--- src/rtl/llr_frame_loader_pkg.sv ---
// Shared frame geometry and fixed-point LLR format for the LLR frame loader.
package llr_frame_loader_pkg;
  localparam int LLR_N     = 12;
  localparam int LLR_LOG2N = 4;
  localparam int LLR_INT   = 8;
  localparam int LLR_FRAC  = 8;
  localparam int LLR_W     = LLR_INT + LLR_FRAC;

  typedef logic [LLR_W-1:0] llr_t;
endpackage

--- src/rtl/llr_frame_bank.sv ---
// One frame bank: n hard bits plus n LLRs, write port, registered read port and full flag.
module llr_frame_bank #(
  parameter int n     = 12,
  parameter int log2n = 4,
  parameter int W     = 16
) (
  input  logic             clk,
  input  logic             rst,
  input  logic             wr_en_i,
  input  logic [log2n-1:0] wr_addr_i,
  input  logic             wr_bit_i,
  input  logic [W-1:0]     wr_llr_i,
  input  logic             wr_last_i,
  input  logic             clr_i,
  input  logic             rd_sel_i,
  input  logic [log2n-1:0] rd_addr_i,
  output logic [W-1:0]     rd_llr_o,
  output logic             rd_bit_o,
  output logic [n-1:0]     bits_o,
  output logic             full_o
);
  localparam logic [log2n:0] N_EXT = (log2n+1)'(n);

  logic [W-1:0] llr_q [n];
  logic [n-1:0] bits_q;
  logic         full_q, full_d;
  logic [W-1:0] rd_llr_q, rd_llr_d;
  logic         rd_bit_q, rd_bit_d;
  logic         rd_hit;

  // A bank only answers reads while it is the presented bank and holds a complete frame.
  assign rd_hit = rd_sel_i && full_q && ({1'b0, rd_addr_i} < N_EXT);

  always_comb begin
    full_d   = full_q;
    rd_llr_d = '0;
    rd_bit_d = 1'b0;
    if (wr_en_i && wr_last_i) full_d = 1'b1;
    else if (clr_i)           full_d = 1'b0;
    if (rd_hit) begin
      rd_llr_d = llr_q[rd_addr_i];
      rd_bit_d = bits_q[rd_addr_i];
    end
  end

  always_ff @(posedge clk) begin
    if (wr_en_i) begin
      llr_q[wr_addr_i]  <= wr_llr_i;
      bits_q[wr_addr_i] <= wr_bit_i;
    end
  end

  always_ff @(posedge clk or negedge rst) begin
    if (!rst) begin
      full_q   <= 1'b0;
      rd_llr_q <= '0;
      rd_bit_q <= 1'b0;
    end else begin
      full_q   <= full_d;
      rd_llr_q <= rd_llr_d;
      rd_bit_q <= rd_bit_d;
    end
  end

  assign rd_llr_o = rd_llr_q;
  assign rd_bit_o = rd_bit_q;
  assign bits_o   = bits_q;
  assign full_o   = full_q;
endmodule

--- src/rtl/llr_frame_loader.sv ---
// Ping-pong serial-to-frame loader feeding channel LLRs to a decoder.
// LLR_SIGNED_EN selects signed (+/-mag) LLRs; default stores mag for 1-bits, 0 otherwise.
module llr_frame_loader
  import llr_frame_loader_pkg::*;
#(
  parameter int n     = LLR_N,
  parameter int log2n = LLR_LOG2N,
  parameter int INT   = LLR_INT,
  parameter int FRAC  = LLR_FRAC,
  localparam int W    = INT + FRAC
) (
  input  logic             clk,
  input  logic             rst,
  input  logic             in_valid,
  output logic             in_ready,
  input  logic             in_bit,
  input  logic [W-1:0]     llr_mag,
  output logic             frame_valid,
  input  logic             frame_ack,
  input  logic [log2n-1:0] rd_addr,
  output logic [W-1:0]     rd_llr,
  output logic             rd_bit,
  output logic [n-1:0]     frame_bits,
  output logic [15:0]      frame_cnt
);
  localparam logic [log2n-1:0] LAST = log2n'(n - 1);

  logic [log2n-1:0] wr_ptr_q, wr_ptr_d;
  logic             wr_bank_q, wr_bank_d;
  logic             rd_bank_q, rd_bank_d;
  logic [15:0]      frame_cnt_q, frame_cnt_d;

  logic [1:0]   full;
  logic [W-1:0] bank_llr  [2];
  logic [1:0]   bank_bit;
  logic [n-1:0] bank_bits [2];
  logic         xfer, last, ack;
  logic [W-1:0] llr_w;

  assign in_ready    = ~full[wr_bank_q];
  assign frame_valid = full[rd_bank_q];
  assign xfer        = in_valid && in_ready;
  assign last        = (wr_ptr_q == LAST);
  assign ack         = frame_ack && frame_valid;

`ifdef LLR_SIGNED_EN
  assign llr_w = in_bit ? (~llr_mag + 1'b1) : llr_mag;
`else
  assign llr_w = in_bit ? llr_mag : '0;
`endif

  for (genvar b = 0; b < 2; b++) begin : g_bank
    llr_frame_bank #(.n(n), .log2n(log2n), .W(W)) u_bank (
      .clk       (clk),
      .rst       (rst),
      .wr_en_i   (xfer && (wr_bank_q == 1'(b))),
      .wr_addr_i (wr_ptr_q),
      .wr_bit_i  (in_bit),
      .wr_llr_i  (llr_w),
      .wr_last_i (last),
      .clr_i     (ack && (rd_bank_q == 1'(b))),
      .rd_sel_i  (rd_bank_q == 1'(b)),
      .rd_addr_i (rd_addr),
      .rd_llr_o  (bank_llr[b]),
      .rd_bit_o  (bank_bit[b]),
      .bits_o    (bank_bits[b]),
      .full_o    (full[b])
    );
  end

  // Only the presented bank can drive non-zero read data, so an OR merges them.
  assign rd_llr     = bank_llr[0] | bank_llr[1];
  assign rd_bit     = |bank_bit;
  assign frame_bits = frame_valid ? bank_bits[rd_bank_q] : '0;
  assign frame_cnt  = frame_cnt_q;

  always_comb begin
    wr_ptr_d    = wr_ptr_q;
    wr_bank_d   = wr_bank_q;
    rd_bank_d   = rd_bank_q;
    frame_cnt_d = frame_cnt_q;
    if (xfer) begin
      if (last) begin
        wr_ptr_d    = '0;
        wr_bank_d   = ~wr_bank_q;
        frame_cnt_d = frame_cnt_q + 16'd1;
      end else begin
        wr_ptr_d = wr_ptr_q + 1'b1;
      end
    end
    if (ack) rd_bank_d = ~rd_bank_q;
  end

  always_ff @(posedge clk or negedge rst) begin
    if (!rst) begin
      wr_ptr_q    <= '0;
      wr_bank_q   <= 1'b0;
      rd_bank_q   <= 1'b0;
      frame_cnt_q <= '0;
    end else begin
      wr_ptr_q    <= wr_ptr_d;
      wr_bank_q   <= wr_bank_d;
      rd_bank_q   <= rd_bank_d;
      frame_cnt_q <= frame_cnt_d;
    end
  end
endmodule

--- config.mk ---
export PLATFORM = ihp-sg13g2
export DESIGN_NAME = llr_frame_loader
export DESIGN_NICKNAME = d
export VERILOG_FILES = /design/src/rtl/llr_frame_loader_pkg.sv /design/src/rtl/llr_frame_bank.sv /design/src/rtl/llr_frame_loader.sv
export SDC_FILE = /design/constraint.sdc
export NUM_CORES = 1
export LEC_CHECK = 0
export BUFFER_PORTS_ARGS = -buffer_cell sg13g2_buf_2
export CAP_MARGIN = 20
export CORE_MARGIN = 17
export CORE_UTILIZATION = 66
export CTS_CLUSTER_SIZE = 8
export DETAILED_ROUTE_END_ITERATION = 12
export HOLD_SLACK_MARGIN = 0.02
export PLACE_DENSITY = 0.88
export SYNTH_ARGS = -nofsm -noshare
export SYNTH_HDL_FRONTEND = slang
export SYNTH_SLANG_ARGS = --single-unit
--- constraint.sdc ---
create_clock -name clk -period 2.33 [get_ports clk]
set_clock_uncertainty 0.05 [all_clocks]
set_input_delay 0.233 -clock clk [delete_from_list [all_inputs] [get_ports clk]]
set_output_delay 0.233 -clock clk [all_outputs]
set_load 0.02 [all_outputs]
Word level (Yosys, flattened, before mapping)
Memories as Yosys holds them, arrays and structs flattened.
Index checks and enable logic that the tools add are counted.
{ "classes": {"n_bitwise": 5, "reduce_logical": 17, "mux": 30, "n_eq_ne": 1, "order_cmp": 7, "addsub": 2} }
{ "ops": {"columns": ["cell", "n"], "rows": [
  ["12-bit 2-to-1 mux", 4],
  ["16-bit 2-to-1 mux", 3],
  ["12-bit bitwise mux", 2],
  ["1-bit 2-to-1 mux", 17],
  ["16-bit by 1-bit adder with 16-bit output (second input constant)", 1],
  ["16-bit bitwise OR", 1],
  ["1-bit logical AND", 13],
  ["4-bit by 5-bit < comparator with 1-bit output (second input constant)", 2],
  ["1-bit binary-select mux with 4-bit select", 2],
  ["4-bit by 1-bit adder with 4-bit output (second input constant)", 1],
  ["1-bit demux with 4-bit select", 1],
  ["4-bit equality test (second input constant)", 1],
  ["4-bit by 1-bit >= comparator with 1-bit output (second input constant)", 1],
  ["1-bit by 2-bit < comparator with 1-bit output (second input constant)", 2],
  ["4-bit < comparator (second input constant)", 1],
  ["4-bit 2-to-1 mux", 1],
  ["2-bit nonzero test", 2],
  ["1-bit inverter", 3],
  ["2-bit >= comparator (second input constant)", 1],
  ["1-bit inverter with 2-bit output", 1],
  ["2-bit AND reduction", 1],
  ["2-bit OR reduction", 1]
]} }
{ "word_totals": {"ramBits": 384, "out_inout_bits": 47, "input_bits": 25, "mem_count": 2, "ff_bits": 82, "elab_cells": 76} }
{ "memory_table": {"columns": ["memory", "words", "word_bits", "read_ports", "rd_ports_with_merged_regs", "write_ports", "line", "source"], "rows": [
  ["g_bank[0].u_bank.llr_q", 12, 16, 1, 0, 1, "llr_frame_bank.sv:24", "logic [W-1:0] llr_q [n];"],
  ["g_bank[1].u_bank.llr_q", 12, 16, 1, 0, 1, "llr_frame_bank.sv:24", null]
]} }

Logic depth before layout (Yosys ltp)
Gate-level depths: netlist (run 1).
{ "depth": {"word_depth": 7, "ltp_mapped": 9, "ltp_nobuf": 4} }

Cells and area by module
From an unflattened synthesis (run 1), not the netlist that was laid out.
{ "hier_totals": {"hier_cells": 1446, "area_unflattened_um2": 39804.2} }
{ "modules_own_cells": {"columns": ["module", "seq_area_each_um2", "cells_each", "area_per_inst_um2", "n_inst"], "rows": [
  ["llr_frame_bank at g_bank[0].u_bank", 10875.5, 635, 18681.0, 1],
  ["llr_frame_bank at g_bank[1].u_bank", 10875.5, 644, 18617.5, 1],
  ["llr_frame_loader", 1077.8, 167, 2505.7, 1]
]} }

Least setup slack after synthesis (run 1)
No wires, ideal clock.
{ "synth_timing": {"path_kind": "input -> register", "from": "input rd_addr[0]", "to": "register g_bank[0].u_bank.rd_llr_q[10]", "n_path_buf": 3, "cell_stages": 6, "path_slack_ps": 1117, "t_required_ps": 2152, "arrival_time_ps": 1034, "setup_ps": 128, "cell_sequence": "buf_2 > buf_4 > buf_2 > mux4_1 > o21ai_1 > a21oi_1"} }
{ "synth_via": {"elab_chain_cells": 3, "word_cells_on_any_way": 4, "cone_classes": "1 x order compare; 1 x mux; 1 x reduce/logical; 1 x memory"} }
{ "synth_lines": {"columns": ["element", "line", "source"], "rows": [
  ["start: declaration", "llr_frame_loader.sv:20", "input logic [log2n-1:0] rd_addr,"],
  ["4-bit < comparator", "llr_frame_bank.sv:32", "assign rd_hit = rd_sel_i && full_q && ({1'b0, rd_addr_i} < N_EXT);"],
  ["1-bit logical AND", "llr_frame_bank.sv:32", null],
  ["16-bit 2-to-1 mux *", "llr_frame_bank.sv:40", "if (rd_hit) begin"],
  ["net g_bank[0].u_bank.rd_llr_d[10]", "llr_frame_bank.sv:27", "logic [W-1:0] rd_llr_q, rd_llr_d;"],
  ["end signal: assignment", "llr_frame_bank.sv:60", "rd_llr_q <= rd_llr_d;"],
  ["end: declaration", "llr_frame_bank.sv:27", null]
]} }
The timed path passes the listed nets; every way through them passes the cells marked *.
A chain may end at the register's enable or synchronous reset.

Final worst setup path (run 1)
{ "layout_timing": {"from": "register wr_ptr_q[0]", "to": "memory g_bank[0].u_bank.llr_q[1][14]"} }
{ "layout_rtl": {"columns": ["element", "line", "source"], "rows": [
  ["start: declaration", "llr_frame_loader.sv:28", "logic [log2n-1:0] wr_ptr_q, wr_ptr_d;"],
  ["start signal: assignment", "llr_frame_loader.sv:101", "wr_ptr_q <= wr_ptr_d;"],
  ["end: declaration", "llr_frame_bank.sv:24", null]
]} }
No word-level cell before the write port.

==> results of run 1 <==
final cells by class:
| class | count | area [µm²] | share of cell area, % |
|---|---|---|---|
| Clock buffer | 82 | 3700 | 8.00 |
| Inverter | 8 | 43.5 | 0.0942 |
| Multi-Input combinational cell | 1320 | 14000 | 30.2 |
| Sequential cell | 466 | 22800 | 49.4 |
| Tie cell | 408 | 2960 | 6.41 |
| Timing Repair Buffer | 346 | 2710 | 5.86 |
cell usage in the layout (no fill, tap or decap), types with 34 or more instances in the layout:
cell type,instances
sg13g2_dfrbpq_1,466
sg13g2_nand2_1,412
sg13g2_a22oi_1,64
sg13g2_tiehi,408
sg13g2_buf_2,84
sg13g2_mux4_1,34
sg13g2_mux2_1,156
sg13g2_o21ai_1,423
sg13g2_and2_1,52
sg13g2_a21oi_1,50
sg13g2_buf_1,257
sg13g2_buf_16,81
power groups by stage:
stage          logic [W]  clock network [W]  registers, W
6_report         0.00366            0.00754        0.0152
5_1_grt          0.00402            0.00782        0.0154
4_1_cts          0.00358            0.00752        0.0152
3_5_place_dp     0.00340                  0        0.0152
3_3_place_gp     0.00320                  0        0.0151
2_1_floorplan    0.00284                  0        0.0149
layer usage:
metal / vias to the layer above / wire, µm
Metal5: - / 220
Metal4: 27 / 7760
Metal3: 1040 / 35000
Metal2: 8180 / 42300
Metal1: 8146 / -
kinds of logic (layout without fill, tap and decap cells):
logic type	after synthesis	count (layout)	synth area share, %
buffers and inverters	241	436	6.64
multiplexers	191	191	10.5
AND/OR/NAND/NOR	568	568	11.4
flip-flops	466	466	57.9
XOR/XNOR	17	17	0.626
other	1	408	0.0184
AO/OA/AOI/OAI	544	544	12.9
stage by stage:
stage               utilization (%)  instance area [µm²]
floorplan                         -                42400
global placement               72.0                42400
detailed placement             72.0                42400
CTS                            78.3                46200
global route                   78.3                46200
finish                         78.3                46200
registers in the layout, summed over array words and instances, names as in the netlist:
register / cells
wr_ptr_q: 4
g_bank.u_bank.rd_llr_o: 32
g_bank.u_bank.full_o: 2
g_bank.u_bank.bits_o: 24
wr_bank_q: 1
g_bank.u_bank.llr_q: 384
g_bank.u_bank.rd_bit_o: 2
frame_cnt: 16
rd_bank_q: 1
worst max-delay path, delay by kind of cell (launching register included):
family                 cells  cell delay [ns]
DFF                        1             0.25
and+or+nand+nor            2             0.97
AOI/OAI and AO/OA          1             0.16
buffers and inverters      1             0.29
what timing repair did:
| action | in CTS | in global routing |
|---|---|---|
| setup buffers | 0 | 0 |
| hold buffers | 4 | 0 |
| endpoints found under the hold margin | 7 | 0 |
final timing paths:
kind / to / startpoint
min reg2reg: frame_cnt[15]$_DFFE_PN0P_ / frame_cnt[15]$_DFFE_PN0P_
max in group asynchronous: g_bank[0].u_bank.rd_llr_o[11]$_DFF_PN0_ / rst
min: g_bank[1].u_bank.llr_q[9][7]$_DFFE_PP_ / llr_mag[7]
min in group asynchronous: g_bank[0].u_bank.rd_bit_o$_DFF_PN0_ / rst
max reg2reg: g_bank[0].u_bank.llr_q[1][14]$_DFFE_PP_ / wr_ptr_q[0]$_DFFE_PN0P_
max: g_bank[0].u_bank.llr_q[1][14]$_DFFE_PP_ / wr_ptr_q[0]$_DFFE_PN0P_
==> impl_metrics.tcl, run 1 <==
set metrics [dict create \
    status "complete, but fails checks" \
    failing_checks "fanout limit" \
    cts_resized 0 \
    max_freq_mhz 533 \
    area_delta_synth_final_pct 17.2 \
    hold_class "input pin to flop" \
    final.fill_count 2058 \
    floorplan.core_area_um2 59000 \
    hold-path-cell-count 3 \
    power_frac_clock_pct 28.5 \
    global_route.usage.metal4_pct 1.84 \
    synth.distinct_cells 36 \
    first_global_vias 17200 \
    wire_length_of_the_first_global_routing_pass_mm 130 \
    hold_violations 0 \
    critical_path_cell_sequence "nor2b_1 > nand4_1 > buf_1 > o21ai_1" \
    die_width_um 278 \
    place_worst_setup_slack_ns 0.486 \
    number_of_max_fanout_violations_in_the_final_report 1 \
    cts_tree "built" \
    place_congestion 0.482 \
    timing.final.ws_setup_ns 0.454 \
    crit_type "flop to flop" \
    grt.metal2_usage_pct 36.5 \
    worst_slew_pin_slew_ns 0.887 \
    power.internal_w 0.0209 \
    initial_core_utilization_pct 66.8 \
    timing.final.max_slew_violations 0 \
    n_antenna_cell 0 \
    grt_setup_unrepaired "no" \
    pin_count_of_the_biggest_net_entering_global_routing 17 \
    power.leakage_nw 1170 \
    setup_tns_ns 0 \
    finish.cell_count_without_fillers 2630 \
    dpl.hpwl_mm 58.3 \
    wl_mm 85.3 \
    cts_made_buffers 76 \
    grt_metal3_use_pct 21.1 \
    synth-seq-cells 466 \
    cts-root-to-sink-buffers 3 \
    timing.critical_path.fanout_max 8 \
    power_per_cell_area_nw_per_um2 572 \
    critical_path_required_ns 2.53 \
    die_height_um 278 \
    post_synth_main_area_contributors "sg13g2_dfrbpq_1 58%, sg13g2_o21ai_1 9.7%, sg13g2_nand2_1 7.6%, sg13g2_mux2_1 7.2%, sg13g2_mux4_1 3.3%" \
    overflow 0 \
    drtPass1Iterations 5 \
    final_antenna_net_count 0 \
    post-route-drc-count 0 \
    layout_worst_path_cycle_share_pct 80.5 \
    viasPerCell 6.61 \
    synth.yosys.seq_area_share_pct 57.9 \
    yosys.area.top_type_share_pct 57.9 \
    clk_latency_ns 0.39 \
    max_cap_viol_count 0 \
    antenna_violations_before_repair 0 \
    syn-instance-count 2028 \
    detailroute.via_count 17400 \
    timing.critical_path.from_type "flop" \
    power_frac_seq_pct 57.6 \
    synthesis.area_um2 39400 \
    power.combinational.fraction_pct 13.9 \
    rrSetupSlack_ns 0.45 \
    n_tap_cell 0 \
    clk_pin_slew_worst_paths_ns 0.02 \
    global_route.peak_usage_layer "Metal2" \
    yosys_most_used_dff "sg13g2_dfrbpq_1" \
    power.net_switching_w 0.00554 \
    synth.largest_area_cell "sg13g2_dfrbpq_1" \
    clock_sinks 466 \
    timing.final.crit_period_ns 1.88 \
    num_rows 64 \
    synth_warnings 1 \
    critPathArrivalTime_ns 2.07 \
    clock_tree.root_cell "sg13g2_buf_8" \
    slowest_delay_ns 0.76 \
    power.switching_fraction_pct 20.9 \
    area_of_the_die_um2 77500 \
    fin_hold_ws_ns 0.0602 \
    cts_htree_levels 4 \
    yosysMostFrequentCell "sg13g2_dfrbpq_1" \
    layout.nets 2651 \
    i_o_pins 72 \
    total_power_w 0.0264 \
    syn-mean-instance-area_um2 19.4 \
    grtUsageTotal_pct 14.4 \
    layout-drive-gt1-share_pct 6.58 \
    post_synth_most_frequent_cells "466 x sg13g2_dfrbpq_1, 423 x sg13g2_o21ai_1, 412 x sg13g2_nand2_1" \
    vdd_ir_drop_max_uv 7800 \
    timing.reg2reg.worst_path_depth 4 \
    detailedRoute.firstIterationViolations 1418 \
    relSlewSlack_pct 64.6 \
    critPathSlowestCell "sg13g2_nand4_1" \
    count_of_port_buffers_added_during_placement 71 \
    dp_cells 2544 \
    report.final.setup_viol 0 \
    timing.critical_path.to_type "flop" \
    wire_per_inst_um 32.4 \
]
Power figures use the tool's default switching activity.
==> inputs of run 2 (changes only) <==
--- a/config.mk
+++ b/config.mk
@@ -8,11 +8,11 @@
 export BUFFER_PORTS_ARGS = -buffer_cell sg13g2_buf_2
 export CAP_MARGIN = 20
 export CORE_MARGIN = 17
-export CORE_UTILIZATION = 66
+export CORE_UTILIZATION = 55
 export CTS_CLUSTER_SIZE = 8
 export DETAILED_ROUTE_END_ITERATION = 12
 export HOLD_SLACK_MARGIN = 0.02
-export PLACE_DENSITY = 0.88
+export PLACE_DENSITY = 0.78
 export SYNTH_ARGS = -nofsm -noshare
 export SYNTH_HDL_FRONTEND = slang
 export SYNTH_SLANG_ARGS = --single-unit
==> constraint.sdc (replaced) <==
create_clock -name clk -period 1.7 [get_ports clk]
set_clock_uncertainty 0.05 [all_clocks]
set_input_delay 0.17 -clock clk [delete_from_list [all_inputs] [get_ports clk]]
set_output_delay 0.17 -clock clk [all_outputs]
set_load 0.02 [all_outputs]
==> run 2 against run 1 <==
Effect of this change: the run still ends with fanout limit unresolved; first-iteration DRC count shrank 25%; final cell count rose by 0.80%; sequential cell count unchanged; largest power group unchanged.
==> impl_metrics.tcl, run 2 (same netlist as run 1, synthesis figures left out) <==
set metrics [dict create \
    i_o_pins 72 \
    critical_path_cell_sequence "buf_1 > nor2b_1 > nand4_1 > buf_2 > buf_1 > o21ai_1" \
    num_rows 70 \
    max_cap_viol_count 0 \
    clock_tree.root_cell "sg13g2_buf_8" \
    critPathArrivalTime_ns 1.82 \
    die_width_um 302 \
    cts_tree "built" \
    viasPerCell 6.21 \
    first_global_vias 16300 \
    grt_metal3_use_pct 17.0 \
    top_library_cells_by_usage_in_the_layout_fill_and_taps_aside "466 x sg13g2_dfrbpq_1, 423 x sg13g2_o21ai_1, 411 x sg13g2_nand2_1" \
    area_delta_synth_final_pct 18.5 \
    floorplan.core_area_um2 70700 \
    wl_mm 77.9 \
    failing_checks "fanout limit" \
    pin_count_of_the_biggest_net_entering_global_routing 17 \
    wire_length_of_the_first_global_routing_pass_mm 118 \
    number_of_max_fanout_violations_in_the_final_report 1 \
    die_height_um 302 \
    power.switching_fraction_pct 20.2 \
    n_antenna_cell 0 \
    worst_r2r_startpoint "wr_ptr_q[0]$_DFFE_PN0P_" \
    critPathSlowestCell "sg13g2_nand4_1" \
    crit_type "flop to flop" \
    initial_core_utilization_pct 55.7 \
    setup_tns_ns 0 \
    clock_sinks 466 \
    clk_pin_slew_worst_paths_ns 0.02 \
    drtPass1Iterations 5 \
    timing.final.max_slew_violations 0 \
    critical_path_required_ns 1.91 \
    max_freq_mhz 620 \
    timing.critical_path.fanout_max 8 \
    dpl.hpwl_mm 58.0 \
    hold_violations 0 \
    timing.critical_path.to_type "flop" \
    cts-root-to-sink-buffers 3 \
    clk_latency_ns 0.40 \
    power_frac_seq_pct 57.8 \
    timing.final.crit_period_ns 1.61 \
    largest_reg_flops 384 \
    detailroute.via_count 16500 \
    finish.cell_count_without_fillers 2651 \
    report.final.setup_viol 0 \
    dp_cells 2558 \
    wire_per_inst_um 29.4 \
    grt.metal2_usage_pct 27.9 \
    post-route-drc-count 0 \
    cpLargestDelayFamily "buffers and inverters" \
    detailedRoute.firstIterationViolations 1057 \
    grt_setup_unrepaired "no" \
    critical-path-top-cell-by-count "sg13g2_buf_1" \
    power.leakage_nw 1830 \
    power.internal_w 0.0287 \
    global_route.usage.metal4_pct 0.346 \
    antenna_violations_before_repair 0 \
    count_of_port_buffers_added_during_placement 71 \
    design_area_um2 46700 \
    timing.critical_path.from_type "flop" \
    area_of_the_die_um2 91100 \
    critPathBufInv 3 \
    rrSetupSlack_ns 0.09 \
    final_antenna_net_count 0 \
    final.fill_count 3225 \
    final_common_cell "sg13g2_dfrbpq_1" \
    worst_slew_pin_slew_ns 0.600 \
    overflow 0 \
    power_frac_clock_pct 28.6 \
    crit_path_start "wr_ptr_q[0]$_DFFE_PN0P_" \
    vdd_ir_drop_max_uv 26100 \
    hold_start "llr_mag[12]" \
    cts_htree_levels 4 \
    hold_class "input pin to flop" \
    power.combinational.fraction_pct 13.6 \
    place_congestion 0.473 \
    n_tap_cell 0 \
    grtUsageTotal_pct 11.0 \
    power_per_cell_area_nw_per_um2 770 \
    layout-drive-gt1-share_pct 9.28 \
    registers.top_by_ff_count "g_bank.u_bank.llr_q" \
    power.net_switching_w 0.00726 \
    global_route.peak_usage_layer "Metal2" \
    dpl_cell_area_um2 42900 \
    slowest_delay_ns 0.26 \
    relSlewSlack_pct 76.1 \
    layout.nets 2672 \
    status "complete, but fails checks" \
    cts_made_buffers 76 \
    layout_worst_path_cycle_share_pct 94.9 \
]
run 2: changes by cell type in the layout (fill, tap and decap cells not counted):
cell / change
sg13g2_buf_2: +44
sg13g2_nand2_1: -1
sg13g2_buf_4: +21
sg13g2_buf_8: +7
sg13g2_nand2_2: +1
sg13g2_dlygate4sd3_1: +2
sg13g2_buf_1: -53
run 2: what timing repair did:
item	4_1_cts	5_1_grt
resized for setup	0	2
endpoints found under the setup margin	0	18
setup buffers	0	5
hold buffers	6	0
hold endpoints to repair	14	0
run 2: power by group through the flow:
stage	logic [W]	clock network, W	registers [W]
6_report	0.00489	0.0103	0.0208
5_1_grt	0.00541	0.0107	0.0210
4_1_cts	0.00481	0.0103	0.0208
3_5_place_dp	0.00470	0	0.0209
3_3_place_gp	0.00448	0	0.0207
2_1_floorplan	0.00389	0	0.0204
run 2: worst paths after layout:
| check | endpoint | cells after the start |
|---|---|---|
| min | g_bank[1].u_bank.llr_q[5][12]$_DFFE_PP_ | 3 |
| min in group asynchronous | wr_ptr_q[0]$_DFFE_PN0P_ | 2 |
| max | g_bank[0].u_bank.llr_q[1][6]$_DFFE_PP_ | 6 |
| max reg2reg | g_bank[0].u_bank.llr_q[1][6]$_DFFE_PP_ | 6 |
| min reg2reg | frame_cnt[15]$_DFFE_PN0P_ | 1 |
| max in group asynchronous | frame_cnt[3]$_DFFE_PN0P_ | 4 |
run 2: cell type report:
cell class	instances	area, µm²	area share (%)
flip-flops and latches	466	22800	48.8
multi-input cells	1320	14000	29.9
clock buffers	82	3700	7.91
repair buffers	367	3220	6.90
tie cells	408	2960	6.34
inverters	8	43.5	0.0932
run 2: worst reg2reg max path: stages (launching register included):
cell and delay [ns]:
sg13g2_dfrbpq_1 0.24, sg13g2_buf_1 0.22, sg13g2_nor2b_1 0.20, sg13g2_nand4_1 0.26, sg13g2_buf_2 0.18, sg13g2_buf_1 0.18
sg13g2_o21ai_1 0.13
run 2: routing by layer:
metal | vias up | routed length, µm
Metal4 | 0 | 3190
Metal1 | 8209 | -
Metal2 | 7782 | 41500
Metal3 | 478 | 33300
Metal5 | - | 0
run 2: through the flow:
stage | total power [W] | utilization, % | setup WS (ns) | hold slack (ns)
final | 0.0360 | 66.1 | 0.0869 | 0.0459
after global placement | 0.0252 | 60.6 | 0.181 | 0.220
after detailed placement | 0.0256 | 60.6 | 0.117 | 0.223
after CTS | 0.0359 | 66.0 | 0.0588 | 0.0240
after floorplan | 0.0243 | - | 0.509 | 0.212
after global routing | 0.0371 | 66.1 | 0.0135 | 0.0378
